==> src/rtl/prog_loader_pkg.sv <==
// ============================================================================
// Module   : prog_loader_pkg
// Purpose  : Shared widths, bytes-per-instruction helper and loader states.
// Revision : 1.0  initial release
// ============================================================================
`default_nettype none

package prog_loader_pkg;

    localparam int N     = 8;
    localparam int PSIZE = 4;
    localparam int ISIZE = N + 9;

    function automatic int bytes_per_instr(input int isize);
        return (isize + 7) / 8;
    endfunction

    localparam int BPI = bytes_per_instr(ISIZE);
    localparam int PAD = BPI * 8 - ISIZE;

    typedef enum logic [2:0] {
        ST_COUNT = 3'd0,
        ST_DATA  = 3'd1,
        ST_CHECK = 3'd2,
        ST_DONE  = 3'd3,
        ST_ERROR = 3'd4
    } loader_state_t;

endpackage

`default_nettype wire

==> src/rtl/prog_loader_if.sv <==
// ============================================================================
// Module   : prog_loader_if
// Purpose  : Byte-stream input and program-memory write port of the loader.
// Revision : 1.0  initial release
// ============================================================================
`default_nettype none

interface prog_loader_if;
    import prog_loader_pkg::*;

    logic [7:0]       in_data;
    logic             in_valid;
    logic             in_ready;
    logic             wr_en;
    logic [PSIZE-1:0] wr_addr;
    logic [ISIZE-1:0] wr_data;

    modport master (
        output in_data, in_valid,
        input  in_ready, wr_en, wr_addr, wr_data
    );

    modport slave (
        input  in_data, in_valid,
        output in_ready, wr_en, wr_addr, wr_data
    );
endinterface

`default_nettype wire

==> src/rtl/prog_loader_byte_packer.sv <==
// ============================================================================
// Module   : byte_packer
// Purpose  : Assembles BPI MSB-first bytes into one instruction word.
// Revision : 1.0  initial release
// ============================================================================
`default_nettype none

module byte_packer
    import prog_loader_pkg::*;
(
    input  wire logic             clk,
    input  wire logic             reset,
    input  wire logic             clear,
    input  wire logic             byte_en,
    input  wire logic [7:0]       byte_in,
    output logic      [ISIZE-1:0] word,
    output logic                  word_valid,
    output logic                  pad_err
);
    localparam int c_iw = (BPI > 1) ? $clog2(BPI) : 1;

    logic [c_iw-1:0]  r_idx;
    logic [ISIZE-9:0] r_sr;
    logic             w_first;
    logic             w_last;

    assign w_first    = (r_idx == '0);
    assign w_last     = (r_idx == c_iw'(BPI - 1));
    // Word including the byte on the input this cycle, so a write needs no extra stage.
    assign word       = {r_sr, byte_in};
    assign word_valid = byte_en && w_last;

    generate
        if (PAD > 0) begin : g_pad
            assign pad_err = byte_en && w_first && (byte_in[7 -: PAD] != '0);
        end else begin : g_no_pad
            assign pad_err = 1'b0;
        end
    endgenerate

    always_ff @(posedge clk) begin
        if (reset || clear) begin
            r_idx <= '0;
            r_sr  <= '0;
        end else if (byte_en) begin
            r_sr  <= word[ISIZE-9:0];
            r_idx <= w_last ? '0 : r_idx + 1'b1;
        end
    end
endmodule

`default_nettype wire

==> src/rtl/prog_loader.sv <==
// ============================================================================
// Module   : prog_loader
// Purpose  : Boot-time program-memory writer with XOR checksum and CPU hold.
// Revision : 1.0  initial release
// ============================================================================
`default_nettype none

module prog_loader
    import prog_loader_pkg::*;
(
    input  wire logic    clk,
    input  wire logic    reset,
    prog_loader_if.slave bus,
    input  wire logic    start,
    output logic         cpu_hold,
    output logic         done,
    output logic         error
);
    localparam logic [8:0] c_max_count = 9'(1 << PSIZE);

    loader_state_t    r_state;
    loader_state_t    w_next;
    logic [PSIZE:0]   r_remaining;
    logic [PSIZE-1:0] r_addr;
    logic [7:0]       r_csum;
    logic             r_wr_en;
    logic [PSIZE-1:0] r_wr_addr;
    logic [ISIZE-1:0] r_wr_data;

    logic [8:0]       w_count9;
    logic             w_count_ok;
    logic             w_in_ready;
    logic             w_accept;
    logic             w_clear;
    logic             w_byte_en;
    logic             w_word_valid;
    logic             w_pad_err;
    logic [ISIZE-1:0] w_word;

    assign w_count9   = {1'b0, bus.in_data};
    assign w_count_ok = (w_count9 <= c_max_count);
    assign w_in_ready = (r_state == ST_COUNT) || (r_state == ST_DATA) || (r_state == ST_CHECK);
    assign w_accept   = bus.in_valid && w_in_ready;
    assign w_clear    = (r_state == ST_COUNT) && w_accept;
    assign w_byte_en  = (r_state == ST_DATA) && w_accept;

    assign bus.in_ready = w_in_ready;
    assign bus.wr_en    = r_wr_en;
    assign bus.wr_addr  = r_wr_addr;
    assign bus.wr_data  = r_wr_data;

    byte_packer u_packer (
        .clk        (clk),
        .reset      (reset),
        .clear      (w_clear),
        .byte_en    (w_byte_en),
        .byte_in    (bus.in_data),
        .word       (w_word),
        .word_valid (w_word_valid),
        .pad_err    (w_pad_err)
    );

    always_ff @(posedge clk) begin
        if (reset) begin
            r_state <= ST_COUNT;
        end else begin
            r_state <= w_next;
        end
    end

    always_comb begin
        w_next   = r_state;
        done     = 1'b0;
        error    = 1'b0;
        cpu_hold = 1'b1;
        unique case (r_state)
            ST_COUNT: if (w_accept) w_next = w_count_ok ? ST_DATA : ST_ERROR;
            ST_DATA: begin
                if (w_pad_err) begin
                    w_next = ST_ERROR;
                end else if (w_word_valid && (r_remaining == (PSIZE+1)'(1))) begin
                    w_next = ST_CHECK;
                end
            end
            ST_CHECK: if (w_accept) w_next = (bus.in_data == r_csum) ? ST_DONE : ST_ERROR;
            ST_DONE: begin
                done     = 1'b1;
                cpu_hold = 1'b0;
                if (start) w_next = ST_COUNT;
            end
            ST_ERROR: begin
                error = 1'b1;
                if (start) w_next = ST_COUNT;
            end
            default: w_next = ST_ERROR;
        endcase
    end

    // A count of zero means a full memory image of 2^PSIZE words.
    always_ff @(posedge clk) begin
        if (reset) begin
            r_remaining <= '0;
            r_addr      <= '0;
            r_csum      <= '0;
            r_wr_en     <= 1'b0;
            r_wr_addr   <= '0;
            r_wr_data   <= '0;
        end else begin
            r_wr_en <= 1'b0;
            if (w_clear) begin
                r_remaining <= (bus.in_data == 8'd0) ? c_max_count[PSIZE:0] : w_count9[PSIZE:0];
                r_addr      <= '0;
                r_csum      <= '0;
            end else if (w_byte_en) begin
                r_csum <= r_csum ^ bus.in_data;
                if (w_word_valid) begin
                    r_wr_en     <= 1'b1;
                    r_wr_addr   <= r_addr;
                    r_wr_data   <= w_word;
                    r_addr      <= r_addr + 1'b1;
                    r_remaining <= r_remaining - 1'b1;
                end
            end
        end
    end
endmodule

`default_nettype wire

==> src/flat_wrapper.sv <==
// flat-port wrapper written by rule: the top's interface ports become plain ports
module prog_loader_flat import prog_loader_pkg::*;
  (clk, reset, start, cpu_hold, done, error, bus_in_data, bus_in_valid, bus_in_ready, bus_wr_en, bus_wr_addr, bus_wr_data);
  prog_loader_if bus_i ();
  input  wire logic clk;
  input  wire logic reset;
  input  wire logic start;
  output logic cpu_hold;
  output logic done;
  output logic error;
  input wire logic [$bits(bus_i.in_data)-1:0] bus_in_data;
  input wire logic [$bits(bus_i.in_valid)-1:0] bus_in_valid;
  output wire logic [$bits(bus_i.in_ready)-1:0] bus_in_ready;
  output wire logic [$bits(bus_i.wr_en)-1:0] bus_wr_en;
  output wire logic [$bits(bus_i.wr_addr)-1:0] bus_wr_addr;
  output wire logic [$bits(bus_i.wr_data)-1:0] bus_wr_data;
  assign bus_i.in_data = bus_in_data;
  assign bus_i.in_valid = bus_in_valid;
  assign bus_in_ready = bus_i.in_ready;
  assign bus_wr_en = bus_i.wr_en;
  assign bus_wr_addr = bus_i.wr_addr;
  assign bus_wr_data = bus_i.wr_data;
  prog_loader u_core (.clk(clk), .reset(reset), .bus(bus_i), .start(start), .cpu_hold(cpu_hold), .done(done), .error(error));
endmodule
==> config.mk <==
export PLATFORM = asap7
export DESIGN_NAME = prog_loader_flat
export DESIGN_NICKNAME = d
export VERILOG_FILES = /design/src/rtl/prog_loader_pkg.sv /design/src/rtl/prog_loader_if.sv /design/src/rtl/prog_loader_byte_packer.sv /design/src/rtl/prog_loader.sv /design/src/flat_wrapper.sv
export SDC_FILE = /design/constraint.sdc
export NUM_CORES = 1
export LEC_CHECK = 0
export BUFFER_PORTS_ARGS = -buffer_cell BUFx2_ASAP7_75t_R
export CAP_MARGIN = 10
export CELL_PAD_IN_SITES_DETAIL_PLACEMENT = 1
export CELL_PAD_IN_SITES_GLOBAL_PLACEMENT = 2
export CORE_AREA = 1 1 10.9 11.1
export CORNER = TC
export CTS_CLUSTER_SIZE = 40
export DETAILED_ROUTE_END_ITERATION = 8
export DIE_AREA = 0 0 11.9 12.1
export PLACE_DENSITY_LB_ADDON = 0.1
export SETUP_SLACK_MARGIN = 5.0
export SYNTH_ARGS = -nofsm -noshare
export SYNTH_HDL_FRONTEND = slang
export SYNTH_HIERARCHICAL = 1
export SYNTH_MINIMUM_KEEP_SIZE = 0
export SYNTH_SLANG_ARGS = --single-unit
==> constraint.sdc <==
# times in ps, capacitances in fF
create_clock -name clk -period 840 [get_ports clk]
set_input_delay 168 -clock clk [delete_from_list [all_inputs] [get_ports clk]]
set_output_delay 168 -clock clk [all_outputs]
set_load 5 [all_outputs]
==> impl_results.md, run 1 <==
- Pwr dens: roughly 3300 mW/mm2
- Clock Pin Slew Worst Setup and Hold Paths: just over 50 ps
- Fraction of layout cells with a size suffix above 1: between 40% and 50%
- Routed vias: between 2000 and 2500
- Final Slew Violations: 0
- Detail Route Antenna Nets: 0
- Status: complete, no violations
- Sequential-to-total area share from yosys stat: between 30% and 40%
- # resized after CTS: 0
- Setup Total Neg Slack: 0 ps
- GRT Total Usage: 6.236%
- # DRC: 0
- HPWL after DPL: roughly 500 um
- Clock sink count: between 50 and 60
- Root buffer cell: BUFx2
- Nets: ~340
- First-pass GRT wire length: about 1200 um
- Gr ovfl total: 0
- Hold path endpoint: u_core/bus.wr_addr[0]
- Worst slew pin tran: ~170 ps
- Synth Cell Area: 39.16 um2
- Post-synth top flop: DFFHQNx1
- Worst R2R Path Depth: 9
- Yosys Warn Count: 34
- Hold Worst Slack: between 60 and 70 ps
- Syn_nets: 320
- Top-level I/O count: 38
- Clock period minus worst slack: 490.8 ps
- Die height: roughly 12 um
- WS Path Type: reg2reg
- Rows: 37
- Clk buf depth: 2
- DRT Pass-1 Iters: 3
- Worst skew pair latency: about 61 ps
- Critical Path Start Type: flip-flop
- Filler cells: between 600 and 700
- Hold Startpoint: u_core/bus.wr_addr[0]
- Largest cells by area after synthesis: DFFHQNx1, OA211x2, XNOR2x2, INVx1, OR2x2
- Fin crit share: between 50% and 60%
- Worst slew margin: 48.09%
- Reg-to-reg endpoint: u_core/r_addr[3]
- Most frequent cell after synthesis: DFFHQNx1
- Peak supply drop: 0.0008179 V
- Setup Buffers After CTS: 0
- Final setup viols: 0
- CORE AREA: approximately 98 um2
- Syn Area/Cell: 0.1271 um2
- Clock buffer count from CTS: 5
- Vias in the first global route: ~2400
- RSZ-0062 raised after global routing: no
- Synth cell count leaders: DFFHQNx1, INVx1, OA211x2, OR2x2, NAND2x1
- Via-per-instance ratio: 6.067
- Die area: about 140 um2
- Worst hold path class: reg2reg
- Largest net degree at the start of global routing: 33
- Drt total wl: 706 um
- Max-cap violations: 0
- Hold Buf Count CTS: 0
- Iter 0 DRT Violations: 63
- Area growth from synthesis to layout: 9.195%
- Critical Path End Type: flip-flop
- Seq cells post-synth: 53
- Ys async rst share: 0%
- Leak pwr: slightly above 40 nW
- H-tree depth: 2
- RD Place Congestion: about 0.51
- R2r setup slk: 349 ps
- Maximum fanout along the worst path: 32
- Cells after synthesis: 308
- Wire per inst: 1.743 um
- # diodes: 0
- CTS tree: built
- Die W: ~12 um
- Fin util: 43.56%
- Dominant cell type by area after synthesis: DFFHQNx1
- Worst Path Required: between 800 and 900 ps
- Port Buffer Count: 37
- FMAX: 2037 MHz
- Final Hold Violating Endpoints: 0
- Yosys cell types: 31
- WHS Path Cells: 2
- R2r startpoint: u_core/r_state[0]
- Synth top area share: about two fifths
- Crit path DAT: 539 ps
- Initial Utilization: between 30% and 40%
- Worst Skew: 7.240 ps
per-stage QoR:
| stage | instance area, um2 | worst slack, ps | cells | total power [mW] |
|---|---|---|---|---|
| floorplan | 39.16 | 373.6 | 308 | 0.1017 |
| global route | 42.76 | 330.3 | 405 | 0.1440 |
| global placement | 41.98 | 290.5 | 397 | 0.1044 |
| detailed placement | 41.98 | 283.6 | 397 | 0.1043 |
| CTS | 42.76 | 349.1 | 405 | 0.1408 |
| finish | 42.76 | 349.2 | 405 | 0.1396 |
logic make-up after synthesis:
| kind of cell | after synthesis | share of synthesized area (%) |
|---|---|---|
| simple gates | 102 | 24.53 |
| flops | 53 | 39.46 |
| buf+inv | 77 | 11.58 |
| compound gates | 58 | 17.01 |
| xor+xnor | 18 | 7.409 |
placed cells by master, fill, tap and decap left out, drive strengths merged:
master,instances
AOI211,1
NAND2,21
OR4,8
AO21,4
AO211,1
AND4,2
OA211,37
AO32,1
NOR2,11
AND2,17
OR3,7
DFFHQN,53
NOR3,1
AND5,1
AOI21,3
OA21,11
XNOR2,18
INV,55
BUF,45
OR2,22
AND3,11
OR5,1
sequential cells by signal (all words and copies together) (netlist names):
| register | cells |
|---|---|
| u_core/bus.wr_data | 17 |
| u_core/u_packer/r_sr | 9 |
| u_core/r_csum | 8 |
| u_core/r_remaining | 5 |
| u_core/bus.wr_addr | 4 |
| u_core/r_addr | 4 |
| u_core/r_state | 3 |
| u_core/u_packer/r_idx | 2 |
| u_core/bus.wr_en | 1 |
routing by layer:
layer	global-route usage [%]	wire length, um	up-vias
M1	-	-	1033
M4	2.420	43	26
M5	1.620	19	0
M6	0	0	0
M7	0	0	-
M2	14.98	326	1314
M3	11.64	315	84
layout make-up:
type	instances	area, um2	area share [%]
multi-input combinational	178	19.17	44.83
sequential	53	15.45	36.14
timing repair buffer	38	2.785	6.512
inverter	54	2.406	5.626
tap	74	2.158	5.046
clock buffer	7	0.6853	1.602
clock inverter	1	0.1021	0.2387
critical path, stage by stage (launching register included):
cell	delay [ps]
DFFHQNx1	101
INVx1	31
AND4x1	34
BUFx3	49
AND3x1	50
INVx1	12
OR4x1	94
OR4x1	60
XNOR2x1	17
AND2x4	20
report_power, final:
group / switching (mW) / internal [mW] / total, mW
clock network: 0.0249 / 0.0141 / 0.0389
registers: 0.00278 / 0.0764 / 0.0791
logic: 0.0118 / 0.00976 / 0.0215
how the worst max path moves through the flow:
stage	startpoint	endpoint	cells after the start	slack [ps]
detailed placement	bus_in_valid	u_core/r_addr[3]	9	284
global route	u_core/r_state[0]	u_core/r_addr[3]	9	330
CTS	u_core/r_state[0]	u_core/r_addr[3]	9	349
finish	u_core/r_state[0]	u_core/r_addr[3]	9	349
floorplan	bus_in_valid	u_core/r_remaining[2]	8	374
global placement	bus_in_valid	u_core/r_addr[3]	9	290
Note: power is estimated with default switching activity, not from simulation.
==> inputs of run 2 (changes only) <==
--- a/config.mk
+++ b/config.mk
@@ -5,15 +5,16 @@
 export SDC_FILE = /design/constraint.sdc
 export NUM_CORES = 1
 export LEC_CHECK = 0
+export ABC_AREA = 1
 export BUFFER_PORTS_ARGS = -buffer_cell BUFx2_ASAP7_75t_R
 export CAP_MARGIN = 10
 export CELL_PAD_IN_SITES_DETAIL_PLACEMENT = 1
 export CELL_PAD_IN_SITES_GLOBAL_PLACEMENT = 2
-export CORE_AREA = 1 1 10.9 11.1
+export CORE_AREA = 1 1 11.7 11.9
 export CORNER = TC
 export CTS_CLUSTER_SIZE = 40
 export DETAILED_ROUTE_END_ITERATION = 8
-export DIE_AREA = 0 0 11.9 12.1
+export DIE_AREA = 0 0 12.7 12.9
 export PLACE_DENSITY_LB_ADDON = 0.1
 export SETUP_SLACK_MARGIN = 5.0
 export SYNTH_ARGS = -nofsm -noshare
==> constraint.sdc (replaced) <==
# times in ps, capacitances in fF
create_clock -name clk -period 490 [get_ports clk]
set_input_delay 98 -clock clk [delete_from_list [all_inputs] [get_ports clk]]
set_output_delay 98 -clock clk [all_outputs]
set_load 5 [all_outputs]
==> impl_results.md, run 2 <==
- Ys async rst share: 0%
- Worst slew margin: between 40% and 50%
- Clock sink count: 53
- Worst setup startpoint: u_core/r_state[2]
- Critical Path End Type: flip-flop
- CTS tree: built
- Most frequent cells in the layout: DFFHQNx1, INVx1, NOR2x1
- Yosys cell types: 32
- Clock period minus worst slack: approximately 370 ps
- Worst Path Required: 539 ps
- Via-per-instance ratio: around 6
- Initial Utilization: approximately 36%
- CORE AREA: approximately 110 um2
- Worst hold path class: reg2reg
- Worst slew pin tran: ~170 ps
- Simple-Gate Fraction of Synth Area: 21.32%
- Yosys Warn Count: 34
- Dominant cell type by area after synthesis: DFFHQNx1
- Crit path DAT: between 400 and 500 ps
- WS Path Type: reg2reg
- Worst Skew: 3.623 ps
- Adder-cell share of the synthesized area: 0%
- First-pass GRT wire length: between 1000 and 1500 um
- HPWL after DPL: 577.2 um
- # resized after CTS: 0
- Setup Total Neg Slack: 0 ps
- Max reg flops: 17
- Hold Startpoint: u_core/u_packer/r_sr[1]
- WL M2: 350 um
- Complex-gate fraction of the synthesized area: 25.57%
- Worst skew pair latency: 59 ps
- Clock Pin Slew Worst Setup and Hold Paths: around 29 ps
- R2r setup slk: roughly 120 ps
- Sequential-to-total area share from yosys stat: a little under two fifths
- Final Hold Violating Endpoints: 0
- Wire length on M3: between 300 and 400 um
- Syn Area/Cell: between 0.1 and 0.15 um2
- Post-place instance area: around 45 um2
- Root buffer cell: BUFx4
- Leak pwr: around 40 nW
- M4 routed WL: 35 um
- GRT Total Usage: 6.157%
- Die height: ~13 um
- Port Buffer Count: 37
- Setup Buffers After CTS: 0
- FMAX: approximately 2700 MHz
- Routed vias: between 2000 and 3000
- Top-level I/O count: 38
- Iter 0 DRT Violations: 38
- Nets: 363
- Worst R2R Path Depth: 8
- Detail Route Antenna Nets: 0
- H-tree depth: 2
- Critical Path Start Type: flip-flop
- Fraction of layout cells with a size suffix above 1: a little over a third
- Most frequent cell after synthesis: DFFHQNx1
- Design area: ~45 um2
- # DRC: 0
- Final setup viols: 0
- Synth top area share: a little under two fifths
- Clock buffer count from CTS: 5
- RD Place Congestion: between 0.5 and 0.6
- Die W: ~13 um
- R2r startpoint: u_core/r_state[2]
- Status: complete, no violations
- Largest cells by area after synthesis: DFFHQNx1, OA21x2, NOR2x1, INVx1, AOI21x1
- Area growth from synthesis to layout: 8.419%
- XOR/XNOR share of the synthesized area: between 4 and 5%
- Hold Buf Count CTS: 0
- Cells after synthesis: between 300 and 400
- Reg-to-reg endpoint: u_core/bus.wr_addr[2]
- Max-cap violations: 0
- Hold path endpoint: u_core/u_packer/r_sr[1]
- Vias in the first global route: between 2000 and 3000
- Seq cells post-synth: 53
- Largest family of logic cells by synthesized area: compound AO/OA/AOI/OAI gates
- Synth Cell Area: approximately 42 um2
- Drt total wl: 790 um
- Peak supply drop: 0.002580 V
- DRT Pass-1 Iters: 2
- Fin crit share: between 70% and 80%
- RSZ-0062 raised after global routing: no
- Largest net degree at the start of global routing: 27
- Die area: 163.8 um2
- Synth cell count leaders: DFFHQNx1, INVx1, NOR2x1, OA21x2, NAND2x1
- Rows: 40
- Clk buf depth: 2
- Final Slew Violations: 0
- Maximum fanout along the worst path: 12
- Post-synth top flop: DFFHQNx1
- Wire per inst: 1.829 um
- WHS Path Cells: 1
- Most common cell after layout, fill and taps aside: DFFHQNx1
- # diodes: 0
- Syn_nets: 339
- Gr ovfl total: 0
- Pwr dens: 5561 mW/mm2
-- run 2: stage by stage --
step	power [mW]	std cells	hold slack (ps)	setup slack (ps)	utilization (%)
2_1_floorplan	0.1852	327	55.99	156.8	-
3_3_place_gp	0.1915	424	59.00	122.4	38.88
3_5_place_dp	0.1916	424	59.46	117.0	38.88
4_1_cts	0.2550	432	59.99	118.2	39.56
5_1_grt	0.2616	432	61.15	107.9	39.56
6_report	0.2527	432	59.63	118.3	39.56
-- run 2: power by group --
| group | total [mW] | switching, mW | internal (mW) | leakage (nW) |
|---|---|---|---|---|
| combinational | 0.0494 | 0.0310 | 0.0184 | 27.5 |
| sequential | 0.136 | 0.00458 | 0.131 | 11.6 |
| clock | 0.0674 | 0.0422 | 0.0252 | 0.878 |
-- run 2: how the worst max path moves through the flow --
stage                       endpoint  depth (start not counted)
2_1_floorplan  u_core/r_remaining[4]                         11
3_3_place_gp   u_core/bus.wr_addr[2]                          8
3_5_place_dp   u_core/bus.wr_addr[2]                          8
4_1_cts        u_core/bus.wr_addr[2]                          8
5_1_grt        u_core/bus.wr_addr[2]                          8
6_report       u_core/bus.wr_addr[2]                          8
-- run 2: worst max-delay path, stage by stage (launching register included) --
cell      delay [ps]
DFFHQNx1          91
NAND2x2           23
NOR2x2            20
AND2x6            40
AND3x1            42
AND3x1            52
BUFx3             41
OA21x2            28
OA21x2            22
-- run 2: cell families after synthesis --
| group | Yosys count |
|---|---|
| compound gates | 93 |
| simple gates | 93 |
| buf+inv | 77 |
| flops | 53 |
| xor+xnor | 11 |
-- run 2: metal layers --
metal  track usage [%]  share of wire, %  up-vias
M1                   -                 -     1082
M2               13.74                44     1402
M3               12.49                48       71
M4               2.020               4.4       26
M5               1.716               2.7        0
M6                   0                 0        0
M7                   0                 0        -
-- run 2: cell type report --
class / instances / area (um2)
Tap cell: 80 / 2.333
Sequential cell: 53 / 15.45
Clock buffer: 7 / 0.6998
Fill cell: 743 / 69.44
Clock inverter: 1 / 0.07290
Timing Repair Buffer: 39 / 2.872
Multi-Input combinational cell: 197 / 21.42
Inverter: 55 / 2.595
